<file path="src/rtl/mem_access_stage.sv">
// MEM stage: loads/stores to data RAM over req/ack with lane steering and extension.
// Optional MEM_MISALIGN_EXC_EN: misaligned half/word accesses retire at once with mem_misalign set.
//   state  | meaning
//   S_IDLE | accepting from EX/MEM; non-memory ops forward in one edge
//   S_WAIT | request outstanding on dm_*, waiting for dm_ack
module mem_access_stage #(
    parameter int ADDR_W = 32
) (
    input  logic              ram_clk,
    input  logic              rst_n,
    input  logic              ex_have_inst,
    input  logic [31:0]       ex_alu_c,
    input  logic [31:0]       ex_rD2,
    input  logic              ex_mem_rd,
    input  logic              ex_mem_wr,
    input  logic [1:0]        ex_size,
    input  logic              ex_unsigned,
    input  logic              ex_rf_we,
    input  logic [4:0]        ex_wR,
    input  logic [31:0]       ex_pc,
    output logic              dm_req,
    output logic              dm_we,
    output logic [ADDR_W-1:0] dm_addr,
    output logic [3:0]        dm_be,
    output logic [31:0]       dm_wdata,
    input  logic [31:0]       dm_rdata,
    input  logic              dm_ack,
    output logic              mem_stall,
    output logic [31:0]       mem_wD,
    output logic              mem_rf_we,
    output logic [4:0]        mem_wR,
    output logic [31:0]       mem_pc,
    output logic              mem_have_inst,
    output logic              mem_misalign
);

    typedef enum logic {S_IDLE = 1'b0, S_WAIT = 1'b1} state_t;

    state_t            state, state_nx;
    logic              dm_req_nx, dm_we_nx;
    logic [ADDR_W-1:0] dm_addr_nx;
    logic [3:0]        dm_be_nx;
    logic [31:0]       dm_wdata_nx;
    logic              lat_rd, lat_rd_nx;
    logic [1:0]        lat_size, lat_size_nx;
    logic [1:0]        lat_off, lat_off_nx;
    logic              lat_uns, lat_uns_nx;
    logic              lat_rf_we, lat_rf_we_nx;
    logic [4:0]        lat_wR, lat_wR_nx;
    logic [31:0]       lat_pc, lat_pc_nx;
    logic [31:0]       lat_alu_c, lat_alu_c_nx;
    logic [31:0]       mem_wD_nx;
    logic              mem_rf_we_nx, mem_have_inst_nx, mem_misalign_nx;
    logic [4:0]        mem_wR_nx;
    logic [31:0]       mem_pc_nx;

    logic [1:0]        off, eff_off;
    logic              is_mem, misaligned;
    logic [3:0]        be_steer;
    logic [31:0]       wdata_steer, load_shift, load_ext;
    logic [ADDR_W-1:0] addr_full;

    assign off       = ex_alu_c[1:0];
    assign is_mem    = ex_mem_rd | ex_mem_wr;
    assign addr_full = ADDR_W'(ex_alu_c);

`ifdef MEM_MISALIGN_EXC_EN
    assign misaligned = ((ex_size == 2'b01) && off[0]) || (ex_size[1] && (off != 2'b00));
`else
    assign misaligned = 1'b0;
`endif

    // Offset actually used for lanes: low bits below the access size are dropped.
    always_comb begin
        case (ex_size)
            2'b00: begin
                eff_off     = off;
                be_steer    = 4'b0001 << off;
                wdata_steer = {4{ex_rD2[7:0]}};
            end
            2'b01: begin
                eff_off     = {off[1], 1'b0};
                be_steer    = off[1] ? 4'b1100 : 4'b0011;
                wdata_steer = {2{ex_rD2[15:0]}};
            end
            default: begin
                eff_off     = 2'b00;
                be_steer    = 4'b1111;
                wdata_steer = ex_rD2;
            end
        endcase
    end

    always_comb begin
        load_shift = dm_rdata >> {lat_off, 3'b000};
        case (lat_size)
            2'b00:   load_ext = lat_uns ? {24'd0, load_shift[7:0]}
                                        : {{24{load_shift[7]}}, load_shift[7:0]};
            2'b01:   load_ext = lat_uns ? {16'd0, load_shift[15:0]}
                                        : {{16{load_shift[15]}}, load_shift[15:0]};
            default: load_ext = load_shift;
        endcase
    end

    assign mem_stall = ((state == S_IDLE) && ex_have_inst && is_mem && !misaligned) ||
                       ((state == S_WAIT) && !dm_ack);

    always_comb begin
        state_nx         = state;
        dm_req_nx        = dm_req;
        dm_we_nx         = dm_we;
        dm_addr_nx       = dm_addr;
        dm_be_nx         = dm_be;
        dm_wdata_nx      = dm_wdata;
        lat_rd_nx        = lat_rd;
        lat_size_nx      = lat_size;
        lat_off_nx       = lat_off;
        lat_uns_nx       = lat_uns;
        lat_rf_we_nx     = lat_rf_we;
        lat_wR_nx        = lat_wR;
        lat_pc_nx        = lat_pc;
        lat_alu_c_nx     = lat_alu_c;
        mem_wD_nx        = mem_wD;
        mem_wR_nx        = mem_wR;
        mem_pc_nx        = mem_pc;
        mem_rf_we_nx     = 1'b0;
        mem_have_inst_nx = 1'b0;
        mem_misalign_nx  = 1'b0;
        case (state)
            S_IDLE: begin
                if (ex_have_inst) begin
                    if (!is_mem || misaligned) begin
                        mem_wD_nx        = ex_alu_c;
                        mem_wR_nx        = ex_wR;
                        mem_pc_nx        = ex_pc;
                        mem_have_inst_nx = 1'b1;
                        mem_rf_we_nx     = is_mem ? 1'b0 : ex_rf_we;
                        mem_misalign_nx  = is_mem;
                    end else begin
                        state_nx     = S_WAIT;
                        dm_req_nx    = 1'b1;
                        dm_we_nx     = ex_mem_wr;
                        dm_addr_nx   = {addr_full[ADDR_W-1:2], 2'b00};
                        dm_be_nx     = be_steer;
                        dm_wdata_nx  = wdata_steer;
                        lat_rd_nx    = ex_mem_rd;
                        lat_size_nx  = ex_size;
                        lat_off_nx   = eff_off;
                        lat_uns_nx   = ex_unsigned;
                        lat_rf_we_nx = ex_rf_we;
                        lat_wR_nx    = ex_wR;
                        lat_pc_nx    = ex_pc;
                        lat_alu_c_nx = ex_alu_c;
                    end
                end
            end
            S_WAIT: begin
                if (dm_ack) begin
                    state_nx         = S_IDLE;
                    dm_req_nx        = 1'b0;
                    dm_we_nx         = 1'b0;
                    mem_wD_nx        = lat_rd ? load_ext : lat_alu_c;
                    mem_rf_we_nx     = lat_rf_we;
                    mem_wR_nx        = lat_wR;
                    mem_pc_nx        = lat_pc;
                    mem_have_inst_nx = 1'b1;
                end
            end
            default: state_nx = S_IDLE;
        endcase
    end

    always_ff @(posedge ram_clk) begin
        if (!rst_n) begin
            state         <= S_IDLE;
            dm_req        <= 1'b0;
            dm_we         <= 1'b0;
            dm_addr       <= '0;
            dm_be         <= '0;
            dm_wdata      <= '0;
            lat_rd        <= 1'b0;
            lat_size      <= '0;
            lat_off       <= '0;
            lat_uns       <= 1'b0;
            lat_rf_we     <= 1'b0;
            lat_wR        <= '0;
            lat_pc        <= '0;
            lat_alu_c     <= '0;
            mem_wD        <= '0;
            mem_rf_we     <= 1'b0;
            mem_wR        <= '0;
            mem_pc        <= '0;
            mem_have_inst <= 1'b0;
            mem_misalign  <= 1'b0;
        end else begin
            state         <= state_nx;
            dm_req        <= dm_req_nx;
            dm_we         <= dm_we_nx;
            dm_addr       <= dm_addr_nx;
            dm_be         <= dm_be_nx;
            dm_wdata      <= dm_wdata_nx;
            lat_rd        <= lat_rd_nx;
            lat_size      <= lat_size_nx;
            lat_off       <= lat_off_nx;
            lat_uns       <= lat_uns_nx;
            lat_rf_we     <= lat_rf_we_nx;
            lat_wR        <= lat_wR_nx;
            lat_pc        <= lat_pc_nx;
            lat_alu_c     <= lat_alu_c_nx;
            mem_wD        <= mem_wD_nx;
            mem_rf_we     <= mem_rf_we_nx;
            mem_wR        <= mem_wR_nx;
            mem_pc        <= mem_pc_nx;
            mem_have_inst <= mem_have_inst_nx;
            mem_misalign  <= mem_misalign_nx;
        end
    end

endmodule
</file>
<file path="config.mk">
export PLATFORM = ihp-sg13g2
export DESIGN_NAME = mem_access_stage
export DESIGN_NICKNAME = d
export VERILOG_FILES = /design/src/rtl/mem_access_stage.sv
export SDC_FILE = /design/constraint.sdc
export NUM_CORES = 1
export LEC_CHECK = 0
export BUFFER_PORTS_ARGS = -buffer_cell sg13g2_buf_2
export CORE_ASPECT_RATIO = 0.8
export CORE_MARGIN = 24
export CORE_UTILIZATION = 49
export DETAILED_ROUTE_END_ITERATION = 16
export GPL_ROUTABILITY_DRIVEN = 1
export PLACE_DENSITY = 0.8
export SYNTH_ARGS = -nofsm -noshare
export SYNTH_HDL_FRONTEND = slang
export SYNTH_SLANG_ARGS = --single-unit
</file>
<file path="constraint.sdc">
create_clock -name ram_clk -period 0.9 [get_ports ram_clk]
set_input_delay 0.135 -clock ram_clk [delete_from_list [all_inputs] [get_ports ram_clk]]
set_output_delay 0.135 -clock ram_clk [all_outputs]
set_load 0.01 [all_outputs]
</file>
# [Word level (Yosys, flattened, before mapping)]
# Cells that the tools add are included.
[totals] register_bits=216 input_bits=143 out_inout_bits=143
[op_classes] eq_ne=6 n_shift=2 muxes=39 bitwise=2 reduce_logical=10
[op_table] cell="32-bit 2-to-1 mux" count=9
[op_table] cell="32-bit case mux with 2 select lines" count=4
[op_table] cell="32-bit by 5-bit >> shifter with 32-bit output" count=1
[op_table] cell="5-bit 2-to-1 mux" count=3
[op_table] cell="1-bit 2-to-1 mux" count=14
[op_table] cell="1-bit case mux with 2 select lines" count=5
[op_table] cell="5-bit case mux with 2 select lines" count=1
[op_table] cell="3-bit AND reduction" count=3
[op_table] cell="2-bit != test (second input constant)" count=4
[op_table] cell="4-bit case mux with 2 select lines" count=1
[op_table] cell="2-bit by 1-bit equality test with 1-bit output (second input constant)" count=2
[op_table] cell="2-bit zero test" count=2
[op_table] cell="4-bit 2-to-1 mux" count=1
[op_table] cell="2-bit case mux with 2 select lines" count=1
[op_table] cell="1-bit by 2-bit left shift with 4-bit output (first input constant)" count=1
[op_table] cell="1-bit logical AND" count=3
[op_table] cell="1-bit zero test" count=1
[op_table] cell="1-bit logical OR" count=1
[op_table] cell="1-bit NOT" count=1
[op_table] cell="1-bit bitwise OR" count=1

# [Longest topological paths before layout]
# Gate-level depths: netlist (run 1).
[logic_depth] word_depth=6 depth_mapped=8

# [Least setup slack after synthesis (run 1)]
# No wires, ideal clock.
[synth_path] kind="register -> register" start="register lat_off[0]" end="register mem_wD[20]" arrival_time_ps=860 required_time_ps=762 setup_slack_ps=-98 stages_incl_launch_ff=8 cell_sequence="dfrbpq_1 buf_8 xor2_1 a221oi_1 nor3_2 a21oi_2 buf_8 a221oi_1"
[synth_via] elab_chain_cells=6 word_cells_on_any_way=7 cone_classes="shift: 1; mux: 6"
[synth_rtl] item="start: declaration" line="46" text="logic [1:0] lat_off, lat_off_nx;"
[synth_rtl] item="start signal: assignment" line="204" text="lat_off <= lat_off_nx;"
[synth_rtl] item="32-bit by 5-bit >> shifter with 32-bit output (*)" line="95" text="load_shift = dm_rdata >> {lat_off, 3'b000};"
[synth_rtl] item="32-bit 2-to-1 mux (on tied branches)" line="99, 97"
[synth_rtl] item="32-bit case mux with 2 select lines (*)" line="96" text="case (lat_size)"
[synth_rtl] item="32-bit 2-to-1 mux (*)" line="162" text="mem_wD_nx = lat_rd ? load_ext : lat_alu_c;"
[synth_rtl] item="32-bit 2-to-1 mux (*)" line="158" text="if (dm_ack) begin"
[synth_rtl] item="32-bit case mux with 2 select lines (*)" line="129" text="case (state)"
[synth_rtl] item="end signal: assignment" line="210" text="mem_wD <= mem_wD_nx;"
[synth_rtl] item="end: declaration" line="29" text="output logic [31:0] mem_wD,"
# Mark *: on every way between the ends. The rest lies on a longest branch, timed or not. The select of a mux whose other input is x is not followed.
# A chain may end at the register's enable or synchronous reset.

# [Worst setup path in the final report (run 1)]
[layout_path] start="register state" end="output port mem_stall"
[layout_via] elab_chain_cells=4 word_cells_on_any_way=5 cone_classes="bitwise: 1; reduce/logical: 4"
[layout_rtl] item="start: declaration" line="39" text="state_t state, state_nx;"
[layout_rtl] item="start signal: assignment" line="196" text="state <= state_nx;"
[layout_rtl] item="1-bit NOT (no source line)"
[layout_rtl] item="1-bit logical AND (2 in a row)" line="105" text="assign mem_stall = ((state == S_IDLE) && ex_have_inst && is_mem && !misaligned) ||"
[layout_rtl] item="1-bit logical OR (*)" line="105"
[layout_rtl] item="end: declaration" line="28" text="output logic mem_stall,"
# Mark *: on every way between the ends. The rest lies on a longest branch, timed or not.

==> results by group, run 1 <==
Min path
  – Hold worst-path end: dm_wdata[29]
  – Hold Crit Class: input port to register
  – Hold Path Depth: 5
  – Worst hold start: ex_rD2[29]

Synthesis
  – Largest family of logic cells by synthesized area: simple AND/OR/NAND/NOR gates
  – Seq/Total Area, Yosys: 0.502
  – Mapped Cells: 1162
  – Syn avg cell area: 15.6 sq um
  – Post-synthesis simple-gate area fraction: 0.234
  – Synthesized area: 18200 sq um
  – XOR/XNOR share of the synthesized area: 0.000799
  – Syn. warnings: 1
  – Mux cell area share after synthesis: 0.0650
  – Synth cell types: 32
  – #FFs+latches synth: 186
  – Compound-Gate Fraction of Synth Area: 0.127

Timing
  – Pins Over Slew Limit: 0
  – Worst Max-Slew Pin Slew: 219 ps
  – Skew final: 7.03 ps
  – Slew headroom: 0.913
  – Crit path setup slack, layout: -385 ps
  – Final min period: 1290 ps
  – Setup violators final: 184
  – RSZ-0062 raised after global routing: true
  – Final Hold Slack: 36.2 ps
  – Period utilization: 1.43
  – Fmax: 778 MHz
  – Fin. Hold Viols: 0
  – Pins over their fanout limit: 1

Die
  – Die ar.: 58000 sq um
  – Tap Count: 0
  – Row count: 44
  – Chip height: 220 um
  – Die span in x: 263 um
  – I/O Pins: 286
  – Core area: 35800 sq um
  – Initial Utilization: 0.508

Pwr
  – Clock share of power: 0.342
  – Sequential power share: 0.514
  – Pwr Total: 0.0235 W
  – Power Internal: 0.0189 W
  – Lkg Pwr: 782 nW
  – Max IR drop VDD: 0.0290 V
  – Net Sw Frac: 0.194
  – P_sw: 0.00457 W
  – Power Density: 857 nW/um^2
  – Comb pwr share: 0.144

Route
  – Detailed Route WL: 54.6 mm
  – Routed Metal4 length: 2.92 mm
  – DR pass1 iterations: 5
  – Drt initial violations: 670
  – Vias: 10600
  – Number of remaining DRC errors: 0
  – Vias/cell: 5.67
  – Antenna Nets Post-Route: 0
  – DRT Metal2 WL: 28.1 mm
  – Drt wl/cell: 29.2 um
  – Metal3 Wirelength: 23.6 mm

Place
  – HPWL after DPL: 41.1 mm
  – GP Congestion: 0.613
  – Placed Area: 23900 sq um
  – Inst Count DP: 1706
  – IO buf count: 282

GRT
  – Global route total overflow: 0
  – Vias in the first global route: 10800
  – First-pass GRT wire length: 80.3 mm
  – Initial antenna violation count: 0
  – Largest net degree at the start of global routing: 17
  – All-Layer GR Usage: 0.120

Setup path
  – Reg-to-Reg Start: state
  – CP Capture Type: primary output
  – Worst setup SP type: register
  – Reg2reg path depth: 12
  – CP peak stage delay: 210 ps
  – RR Endpoint: state
  – Critical path type: register to primary output
  – Slowest stage cell on the critical path: dfrbpq_2
  – Worst Path Max Fanout: 5
  – Reg2reg setup slack: -310 ps
  – CP required: 760 ps
  – Critical Path AT: 1150 ps
  – CP Cell Sequence: nor2b_2 -> nor2b_2 -> buf_8 -> buf_16 -> or2_1 -> buf_2 -> buf_8

Clock network
  – CTS Buf Count: 49
  – Reg clk slew, reported paths: 30 ps
  – CTS tree: done
  – CTS H-tree depth: 5
  – Worst-Skew Late Latency: 370 ps
  – CTS Sinks: 186
  – Clock root buffer: buf_8
  – Max Root-Sink Buffers: 3

Cells and area
  – ANT cells: 0
  – Nets: 2004
  – Fill cells: 1435
  – Share of cells above drive strength 1: 0.265
  – Finished Cell Area: 27500 sq um
  – Non-Filler Instances: 1867
  – Area Overhead vs Synth: 51.1%

Outcome
  – Failing checks: max-fanout violations, negative setup slack
  – Status: complete, but fails checks

Run
  – MaxCap Viol Count: 0
==> cell type report <==
class	count	area, sq um	share of cell area
multi-input combinational	827	7850	0.286
inverter	10	59.9	0.00218
clock inverter	6	32.7	0.00119
tie	189	1370	0.0500
sequential	186	9120	0.332
clock buffer	51	1520	0.0553
timing repair buffer	598	7500	0.273
==> logic make-up (layout without fill, tap and decap cells) <==
logic type,count (synthesis),in the layout
other,2,189
DFF,186,186
xor gates and xnor gates,1,1
buffers and inverters,147,665
and+or+nand+nor,533,533
AOI/OAI and AO/OA,229,229
muxes,64,64
==> sequential cells by signal, indices dropped and copies added (netlist names) <==
| register | count |
|---|---|
| dm_we | 1 |
| mem_pc | 32 |
| lat_rd | 1 |
| mem_have_inst | 1 |
| mem_wD | 32 |
| dm_be | 4 |
| mem_rf_we | 1 |
| state | 1 |
| mem_wR | 5 |
| lat_pc | 32 |
| lat_uns | 1 |
| lat_alu_c | 32 |
| lat_wR | 5 |
| lat_off | 2 |
| lat_rf_we | 1 |
| dm_wdata | 32 |
| dm_req | 1 |
| lat_size | 2 |
==> critical path, delay by kind of cell (launching register included) <==
| kind | cells | cell delay, ps |
|---|---|---|
| flip-flops | 1 | 210 |
| buffers and inverters | 4 | 300 |
| AND/OR/NAND/NOR | 3 | 260 |
==> cells in the mapped netlist <==
| library cell | instances | area share |
|---|---|---|
| tielo | 1 | 0.00040 |
| a221oi_1 | 33 | 0.026 |
| buf_4 | 8 | 0.0064 |
| nand2_2 | 1 | 0.00060 |
| nand2b_1 | 5 | 0.0025 |
| a22oi_1 | 18 | 0.011 |
| nor3_2 | 1 | 0.00090 |
| nor2b_2 | 1 | 0.00070 |
| buf_8 | 7 | 0.0091 |
| a21o_2 | 1 | 0.00080 |
| nor3_1 | 77 | 0.038 |
| nand2_1 | 229 | 0.092 |
| nor2_1 | 147 | 0.059 |
| or3_1 | 17 | 0.012 |
| xor2_1 | 1 | 0.00080 |
| mux4_1 | 1 | 0.0021 |
| and3_1 | 1 | 0.00070 |
| buf_1 | 82 | 0.033 |
| nor2_2 | 1 | 0.00060 |
| or2_1 | 3 | 0.0015 |
| inv_1 | 10 | 0.0030 |
| buf_2 | 40 | 0.020 |
| a21oi_1 | 140 | 0.070 |
| a21oi_2 | 1 | 0.00080 |
| mux2_1 | 63 | 0.063 |
| nor4_1 | 8 | 0.0048 |
| and2_1 | 2 | 0.0010 |
| nand3_1 | 3 | 0.0015 |
| o21ai_1 | 36 | 0.018 |
| dfrbpq_1 | 186 | 0.50 |
| nor2b_1 | 37 | 0.018 |
| tiehi | 1 | 0.00040 |
==> worst max path at each step <==
stage,to,start,slack (ps)
floorplan,mem_wD[20],lat_size[0],-100
global placement,lat_off[0],ex_have_inst,-240
detailed placement,lat_off[1],ex_have_inst,-270
CTS,mem_stall,state,-360
global route,mem_stall,state,-490
finish,mem_stall,state,-390
==> routing by layer <==
metal   up-vias  share of wire  GRT usage
Metal1     5280              -          -
Metal2     4885           0.51      0.295
Metal3      416           0.43      0.190
Metal4        4          0.054    0.00832
Metal5        -        0.00037          0
==> power groups by stage <==
stage                     registers, W  logic (W)  clock network [W]
after floorplan                 0.0122    0.00142                  0
after global placement          0.0122    0.00284                  0
after detailed placement        0.0122    0.00290                  0
after CTS                       0.0121    0.00321            0.00807
after global routing            0.0121    0.00365            0.00844
final                           0.0121    0.00339            0.00804
==> stage by stage <==
stage	setup WS, ps	utilization	setup TNS (ps)
3_3_place_gp	-241	0.668	-30830
5_1_grt	-488	0.768	-50690
3_5_place_dp	-266	0.668	-37600
6_report	-385	0.768	-34710
2_1_floorplan	-96.5	-	-1820
4_1_cts	-362	0.755	-35650
==> cells in the final DEF, fill, tap and decap left out, types with 4 or more instances in the layout <==
cell and instances:
nor3_2 5, nor3_1 73, tiehi 186, dlygate4sd3_1 78, nor2b_2 5, a221oi_1 33, nor2_1 146, a22oi_1 18
o21ai_1 36, nor4_1 8, or3_1 17, nand2_2 6, buf_8 107, buf_2 314, nand2_1 224, a21oi_1 133
buf_4 9, nand2b_1 5, inv_1 15, nor2b_1 33, buf_1 109, dfrbpq_2 4, mux2_1 63, a21oi_2 8
dfrbpq_1 182, buf_16 32
==> timing repair <==
item,4_1_cts,5_1_grt
resized for setup,24,49
endpoints found under the hold margin,85,0
hold buffers,78,0
setup buffers,19,12
endpoints found under the setup margin,185,188
pin swaps,9,14
No activity file was read; power rests on OpenSTA's default activity.
==> run 2: changes to the inputs <==
==> constraint.sdc (replaced) <==
create_clock -name ram_clk -period 0.9 [get_ports ram_clk]
set_input_delay 0.09 -clock ram_clk [delete_from_list [all_inputs] [get_ports ram_clk]]
set_output_delay 0.09 -clock ram_clk [all_outputs]
set_load 0.01 [all_outputs]
==> run 2 against run 1 <==
The flow still finishes with violations (max-fanout violations, negative setup slack). Register-to-register slack lost 80 ps. Hold slack gained 1.2 ps. Die area is the same. Sequential share of layout area shrank 3.4 points. Non-clock buffer count grew 55. Clock power grew 0.9%. Maximum frequency shrank 0.12%. Global-route usage grew 0.54 points. Power grew 4.5%. Flip-flop and latch count is the same.
==> results by group, run 2 (same netlist as run 1, synthesis figures left out) <==
Setup path
  – Critical Path Start: lat_off[0]
  – Worst Path Max Fanout: 6 (+1)
  – Reg-to-Reg Start: lat_off[0]
  – CP Capture Type: register
  – Worst setup SP type: register
  – Reg2reg setup slack: -390 ps (-80 ps)
  – Critical Path AT: 1490 ps (+340 ps)
  – CP required: 1100 ps (+340 ps)
  – Critical path type: register to register

Die
  – Die span in x: 263 um (unchanged)
  – Die ar.: 58000 sq um (unchanged)
  – Core area: 35800 sq um (unchanged)
  – I/O Pins: 286 (unchanged)
  – Tap Count: 0 (unchanged)
  – Initial Utilization: 0.508 (unchanged)
  – Row count: 44 (unchanged)
  – Chip height: 220 um (unchanged)

Pwr
  – Max IR drop VDD: 0.0155 V (-47%)
  – Power Density: 803 nW/um^2 (-6.3%)
  – Pwr Total: 0.0246 W (+4.5%)
  – Lkg Pwr: 689 nW (-12%)

Timing
  – Period utilization: 1.43 (+0.00165)
  – RSZ-0062 raised after global routing: true
  – Worst Max-Slew Pin Slew: 272 ps (+53.0 ps)
  – Fmax: 777 MHz (-0.12%)
  – Fin. Hold Viols: 0 (unchanged)
  – Pins Over Slew Limit: 0 (unchanged)
  – Skew final: 6.10 ps (-0.938 ps)
  – Setup violators final: 184 (unchanged)
  – Crit path setup slack, layout: -387 ps (-1.48 ps)
  – Pins over their fanout limit: 1 (unchanged)
  – Final min period: 1290 ps (+1.48 ps)
  – Slew headroom: 0.891 (-0.0211)

Route
  – Detailed Route WL: 65.2 mm (+19%)
  – Routed Metal4 length: 5.79 mm (+98%)
  – Antenna Nets Post-Route: 0 (unchanged)
  – Vias/cell: 6.15 (+8.5%)
  – Drt wl/cell: 33.9 um (+16%)
  – Drt initial violations: 1094 (+63%)
  – DRT Metal2 WL: 33.4 mm (+19%)
  – Metal3 Wirelength: 25.9 mm (+9.8%)
  – DR pass1 iterations: 5 (unchanged)
  – Vias: 11800 (+12%)
  – Number of remaining DRC errors: 0 (unchanged)

Clock network
  – CTS Sinks: 186 (unchanged)
  – Worst-Skew Late Latency: 380 ps (about the same)
  – Clock root buffer: buf_8
  – Reg clk slew, reported paths: 30 ps (about the same)
  – Max Root-Sink Buffers: 3 (unchanged)
  – CTS tree: done
  – CTS H-tree depth: 5 (unchanged)
  – CTS Buf Count: 49 (unchanged)

GRT
  – First-pass GRT wire length: 83.4 mm (+3.9%)
  – All-Layer GR Usage: 0.126 (+0.00537)
  – Global route total overflow: 0 (unchanged)
  – Largest net degree at the start of global routing: 17 (unchanged)
  – Initial antenna violation count: 0 (unchanged)
  – Vias in the first global route: 11100 (+2.8%)

Cells and area
  – Multi-input logic area: 9260 sq um (+18%)
  – Most frequent cells in the layout: buf_2, tiehi, dfrbpq_1
  – ANT cells: 0 (unchanged)
  – Finished Cell Area: 30600 sq um (+12%)
  – FF+latch area: 9120 sq um (unchanged)
  – Most common cell after layout, fill and taps aside: buf_2
  – Share of cells above drive strength 1: 0.432 (+0.168)
  – Fill cells: 1048 (-27%)
  – Nets: 2059 (+2.7%)
  – Area Overhead vs Synth: 68.6%

Min path
  – Hold Crit Class: input port to register
  – Worst hold start: ex_rD2[15]

Place
  – IO buf count: 282 (unchanged)
  – Placed Area: 23600 sq um (-0.99%)
  – HPWL after DPL: 40.9 mm (-0.42%)
  – Pre-CTS WS: -278 ps (-12.3 ps)
  – GP Congestion: 0.618 (+0.80%)

Outcome
  – Failing checks: max-fanout violations, negative setup slack
  – Status: complete, but fails checks

Run
  – MaxCap Viol Count: 0 (unchanged)
==> run 2: cell count changes in the layout (fill, tap and decap cells not counted), moves of 63 or more <==
cell	delta
nor2_1	-63
nand2_2	+99
a21oi_2	+88
nand2_1	-99
nor2_2	+63
a21oi_1	-88
==> run 2: worst max-delay path, stage by stage, from the launching register on <==
cell and delay, ps:
dfrbpq_2 200, buf_8 100, buf_1 100, nor2b_1 100
o21ai_1 110, a21oi_2 160, buf_8 120, a221oi_1 210
==> run 2: report_power, final <==
group | internal (W) | switching [W] | total, W
clock | 0.00532 | 0.00278 | 0.00811
combinational | 0.00229 | 0.00205 | 0.00434
sequential | 0.0119 | 0.000274 | 0.0121
==> run 2: cell type report <==
class | count | share of cell area
sequential | 186 | 0.298
multi-input combinational | 827 | 0.302
clock inverter | 6 | 0.00107
tie | 189 | 0.0448
timing repair buffer | 653 | 0.303
inverter | 10 | 0.00184
clock buffer | 51 | 0.0496
==> run 2: worst paths after layout <==
kind,endpoint,cells past startpoint
worst max-delay path,mem_wD[30],7
worst max register to register,mem_wD[30],7
worst min register to register,lat_pc[24],2
worst min-delay path,dm_wdata[15],4
==> run 2: through the flow <==
stage / hold slack (ps) / TNS, ps / std cells / utilization
after floorplan: 177 / -1820 / 1349 / -
after global placement: 263 / -22950 / 1717 / 0.661
after detailed placement: 270 / -25890 / 1717 / 0.661
after CTS: 2.07 / -31380 / 1900 / 0.772
after global routing: 11.7 / -53380 / 1922 / 0.856
final: 37.4 / -42760 / 1922 / 0.856
==> run 2: what timing repair did <==
| action | in CTS | in global routing |
|---|---|---|
| setup buffers | 29 | 36 |
| hold buffers | 101 | 4 |
| hold endpoints to repair | 135 | 4 |
| pin swaps | 18 | 161 |
| gates resized for setup | 72 | 425 |
| setup endpoints to repair | 184 | 185 |
==> run 2: metal layers <==
layer   vias up  track usage  part of all wire
Metal4       16      0.00915             0.089
Metal1     5386            -                 -
Metal3      771        0.191              0.40
Metal5        -            0            0.0026
Metal2     5648        0.316              0.51
==> run 3: changes to the inputs <==
- PLACE_DENSITY: 0.8 -> 0.76
==> run 3 against run 2 <==
The run still ends with max-fanout violations, negative setup slack unresolved. Critical path depth rose by 2. Flip-flop and latch count did not move. Maximum frequency fell by 5.3%. Die area did not move. Clock skew rose by 5.7 ps. Routed wire length fell by 0.63%. Global-route usage fell by 0.28 points. Critical endpoint is now mem_wD[8]. Highest routed layer unchanged.
==> results by group, run 3 (same netlist as run 1, synthesis figures left out) <==
Outcome
  – Status: complete, but fails checks
  – Failing checks: max-fanout violations, negative setup slack

Cells and area
  – Finished Cell Area: 30700 sq um (+0.38%)
  – Area Overhead vs Synth: 69.3%
  – Share of cells above drive strength 1: 0.436 (+0.00381)
  – Final Util: 0.860 (+0.00325)
  – ANT cells: 0 (unchanged)
  – Non-Filler Instances: 1935 (+0.68%)
  – Fill cells: 1049 (+0.095%)
  – Most common cell after layout, fill and taps aside: buf_2
  – Most frequent cells in the layout: buf_2, tiehi, dfrbpq_1
  – Nets: 2073 (+0.68%)

Die
  – Initial Utilization: 0.508 (unchanged)
  – Die ar.: 58000 sq um (unchanged)
  – Die span in x: 263 um (unchanged)
  – Tap Count: 0 (unchanged)
  – Row count: 44 (unchanged)
  – I/O Pins: 286 (unchanged)
  – Chip height: 220 um (unchanged)
  – Core area: 35800 sq um (unchanged)

Pwr
  – Lkg Pwr: 682 nW (-1.1%)
  – Clock share of power: 0.330 (about the same)
  – Sequential power share: 0.492 (-0.002)
  – Max IR drop VDD: 0.0229 V (+48%)
  – P_sw: 0.00515 W (+0.90%)
  – Comb pwr share: 0.178 (+0.002)
  – Net Sw Frac: 0.209 (+0.00132)
  – Power Internal: 0.0195 W (about the same)
  – Power Density: 802 nW/um^2 (-0.11%)

GRT
  – Global route total overflow: 0 (unchanged)
  – Vias in the first global route: 11100 (+0.55%)
  – Largest net degree at the start of global routing: 17 (unchanged)
  – Initial antenna violation count: 0 (unchanged)
  – First-pass GRT wire length: 81.8 mm (-1.9%)
  – All-Layer GR Usage: 0.123 (-0.00283)

Timing
  – Worst Max-Slew Pin Slew: 274 ps (+1.81 ps)
  – Slew headroom: 0.891 (about the same)
  – Period utilization: 1.51 (+0.0806)
  – Fin. Hold Viols: 0 (unchanged)
  – RSZ-0062 raised after global routing: true
  – Pins Over Slew Limit: 0 (unchanged)
  – Pins over their fanout limit: 1 (unchanged)
  – Crit path setup slack, layout: -459 ps (-72.5 ps)
  – Fmax: 736 MHz (-5.3%)
  – Setup violators final: 185 (+0.54%)
  – Skew final: 11.7 ps (+5.65 ps)
  – Final min period: 1360 ps (+72.5 ps)
  – Setup TNS: -43180 ps (-423 ps)

Place
  – GP Congestion: 0.605 (-2.2%)
  – Pre-CTS WS: -364 ps (-86.0 ps)
  – IO buf count: 282 (unchanged)
  – Placed Area: 23300 sq um (-1.3%)
  – HPWL after DPL: 40.9 mm (-0.18%)
  – Inst Count DP: 1705 (-0.70%)

Route
  – Metal3 Wirelength: 26.3 mm (+1.5%)
  – Routed Metal4 length: 5.59 mm (-3.5%)
  – Number of remaining DRC errors: 0 (unchanged)
  – Drt wl/cell: 33.5 um (-1.3%)
  – Detailed Route WL: 64.8 mm (-0.63%)
  – Vias/cell: 6.12 (-0.47%)
  – Vias: 11800 (+0.20%)
  – DR pass1 iterations: 5 (unchanged)
  – Drt initial violations: 986 (-9.9%)
  – DRT Metal2 WL: 32.9 mm (-1.5%)
  – Antenna Nets Post-Route: 0 (unchanged)

Setup path
  – Worst setup SP type: register
  – CP required: 1080 ps (-20 ps)
  – Reg2reg path depth: 9 (+2)
  – Worst Path Max Fanout: 8 (+2)
  – Critical Path AT: 1540 ps (+50 ps)
  – CP Capture Type: register
  – Critical path type: register to register

Run
  – MaxCap Viol Count: 0 (unchanged)

Clock network
  – CTS H-tree depth: 5 (unchanged)
  – CTS Sinks: 186 (unchanged)
  – Clock root buffer: buf_8
  – Reg clk slew, reported paths: 30 ps (about the same)
  – CTS tree: done
  – Worst-Skew Late Latency: 380 ps (about the same)
  – CTS Buf Count: 49 (unchanged)
  – Max Root-Sink Buffers: 3 (unchanged)

Min path
  – Hold Crit Class: input port to register
  – Hold Path Depth: 4 (unchanged)
[run 3: cell count changes in the layout (fill, tap and decap cells not counted), moves of 6 or more]
| cell | before | now |
|---|---|---|
| nor2_1 | 83 | 71 |
| nor2_2 | 65 | 77 |
| nand2_1 | 125 | 119 |
| nand2_2 | 105 | 111 |
| buf_8 | 98 | 113 |
| a21oi_2 | 96 | 76 |
| a21oi_1 | 45 | 65 |
[run 3: what timing repair did]
item,in CTS,in global routing
endpoints found under the hold margin,135,1
resized for setup,179,358
endpoints found under the setup margin,184,186
gates cloned,0,0
pin swaps,51,137
setup buffers,55,39
hold buffers,99,1
[run 3: final timing paths]
check	start	end	slack (ps)
max reg2reg	lat_off[0]	mem_wD[8]	-460
max	lat_off[0]	mem_wD[8]	-460
min reg2reg	dm_wdata[27]	dm_wdata[27]	290
min	ex_rD2[13]	dm_wdata[13]	40
[run 3: layout make-up]
type	count	area, sq um	share of cell area
Inverter	10	59.9	0.00195
Clock inverter	6	32.7	0.00106
Sequential cell	186	9120	0.297
Clock buffer	50	1510	0.0492
Tie cell	189	1370	0.0446
Multi-Input combinational cell	827	9230	0.300
Timing Repair Buffer	667	9410	0.306
[run 3: per-layer routing]
| layer | part of all wire | track usage |
|---|---|---|
| Metal2 | 0.51 | 0.304 |
| Metal3 | 0.41 | 0.192 |
| Metal4 | 0.086 | 0.00712 |
| Metal5 | 0.00099 | 0.000119 |
[run 3: power by group through the flow]
| stage | sequential [W] | combinational (W) | clock [W] |
|---|---|---|---|
| 2_1_floorplan | 0.0122 | 0.00142 | 0 |
| 3_3_place_gp | 0.0121 | 0.00270 | 0 |
| 3_5_place_dp | 0.0122 | 0.00275 | 0 |
| 4_1_cts | 0.0121 | 0.00345 | 0.00803 |
| 5_1_grt | 0.0122 | 0.00463 | 0.00849 |
| 6_report | 0.0121 | 0.00439 | 0.00814 |
[run 3: critical path, stage by stage (launching register included)]
cell	delay [ps]
dfrbpq_2	210
buf_8	90
buf_8	90
buf_16	80
buf_8	70
nor2b_1	60
a21oi_1	50
o21ai_1	130
a221oi_1	140
nor4_1	250
[run 3: metrics by stage]
step           power [W]  hold slack (ps)
2_1_floorplan     0.0136              177
3_3_place_gp      0.0148              266
3_5_place_dp      0.0149              268
4_1_cts           0.0236             2.13
5_1_grt           0.0253             20.2
6_report          0.0247             39.3
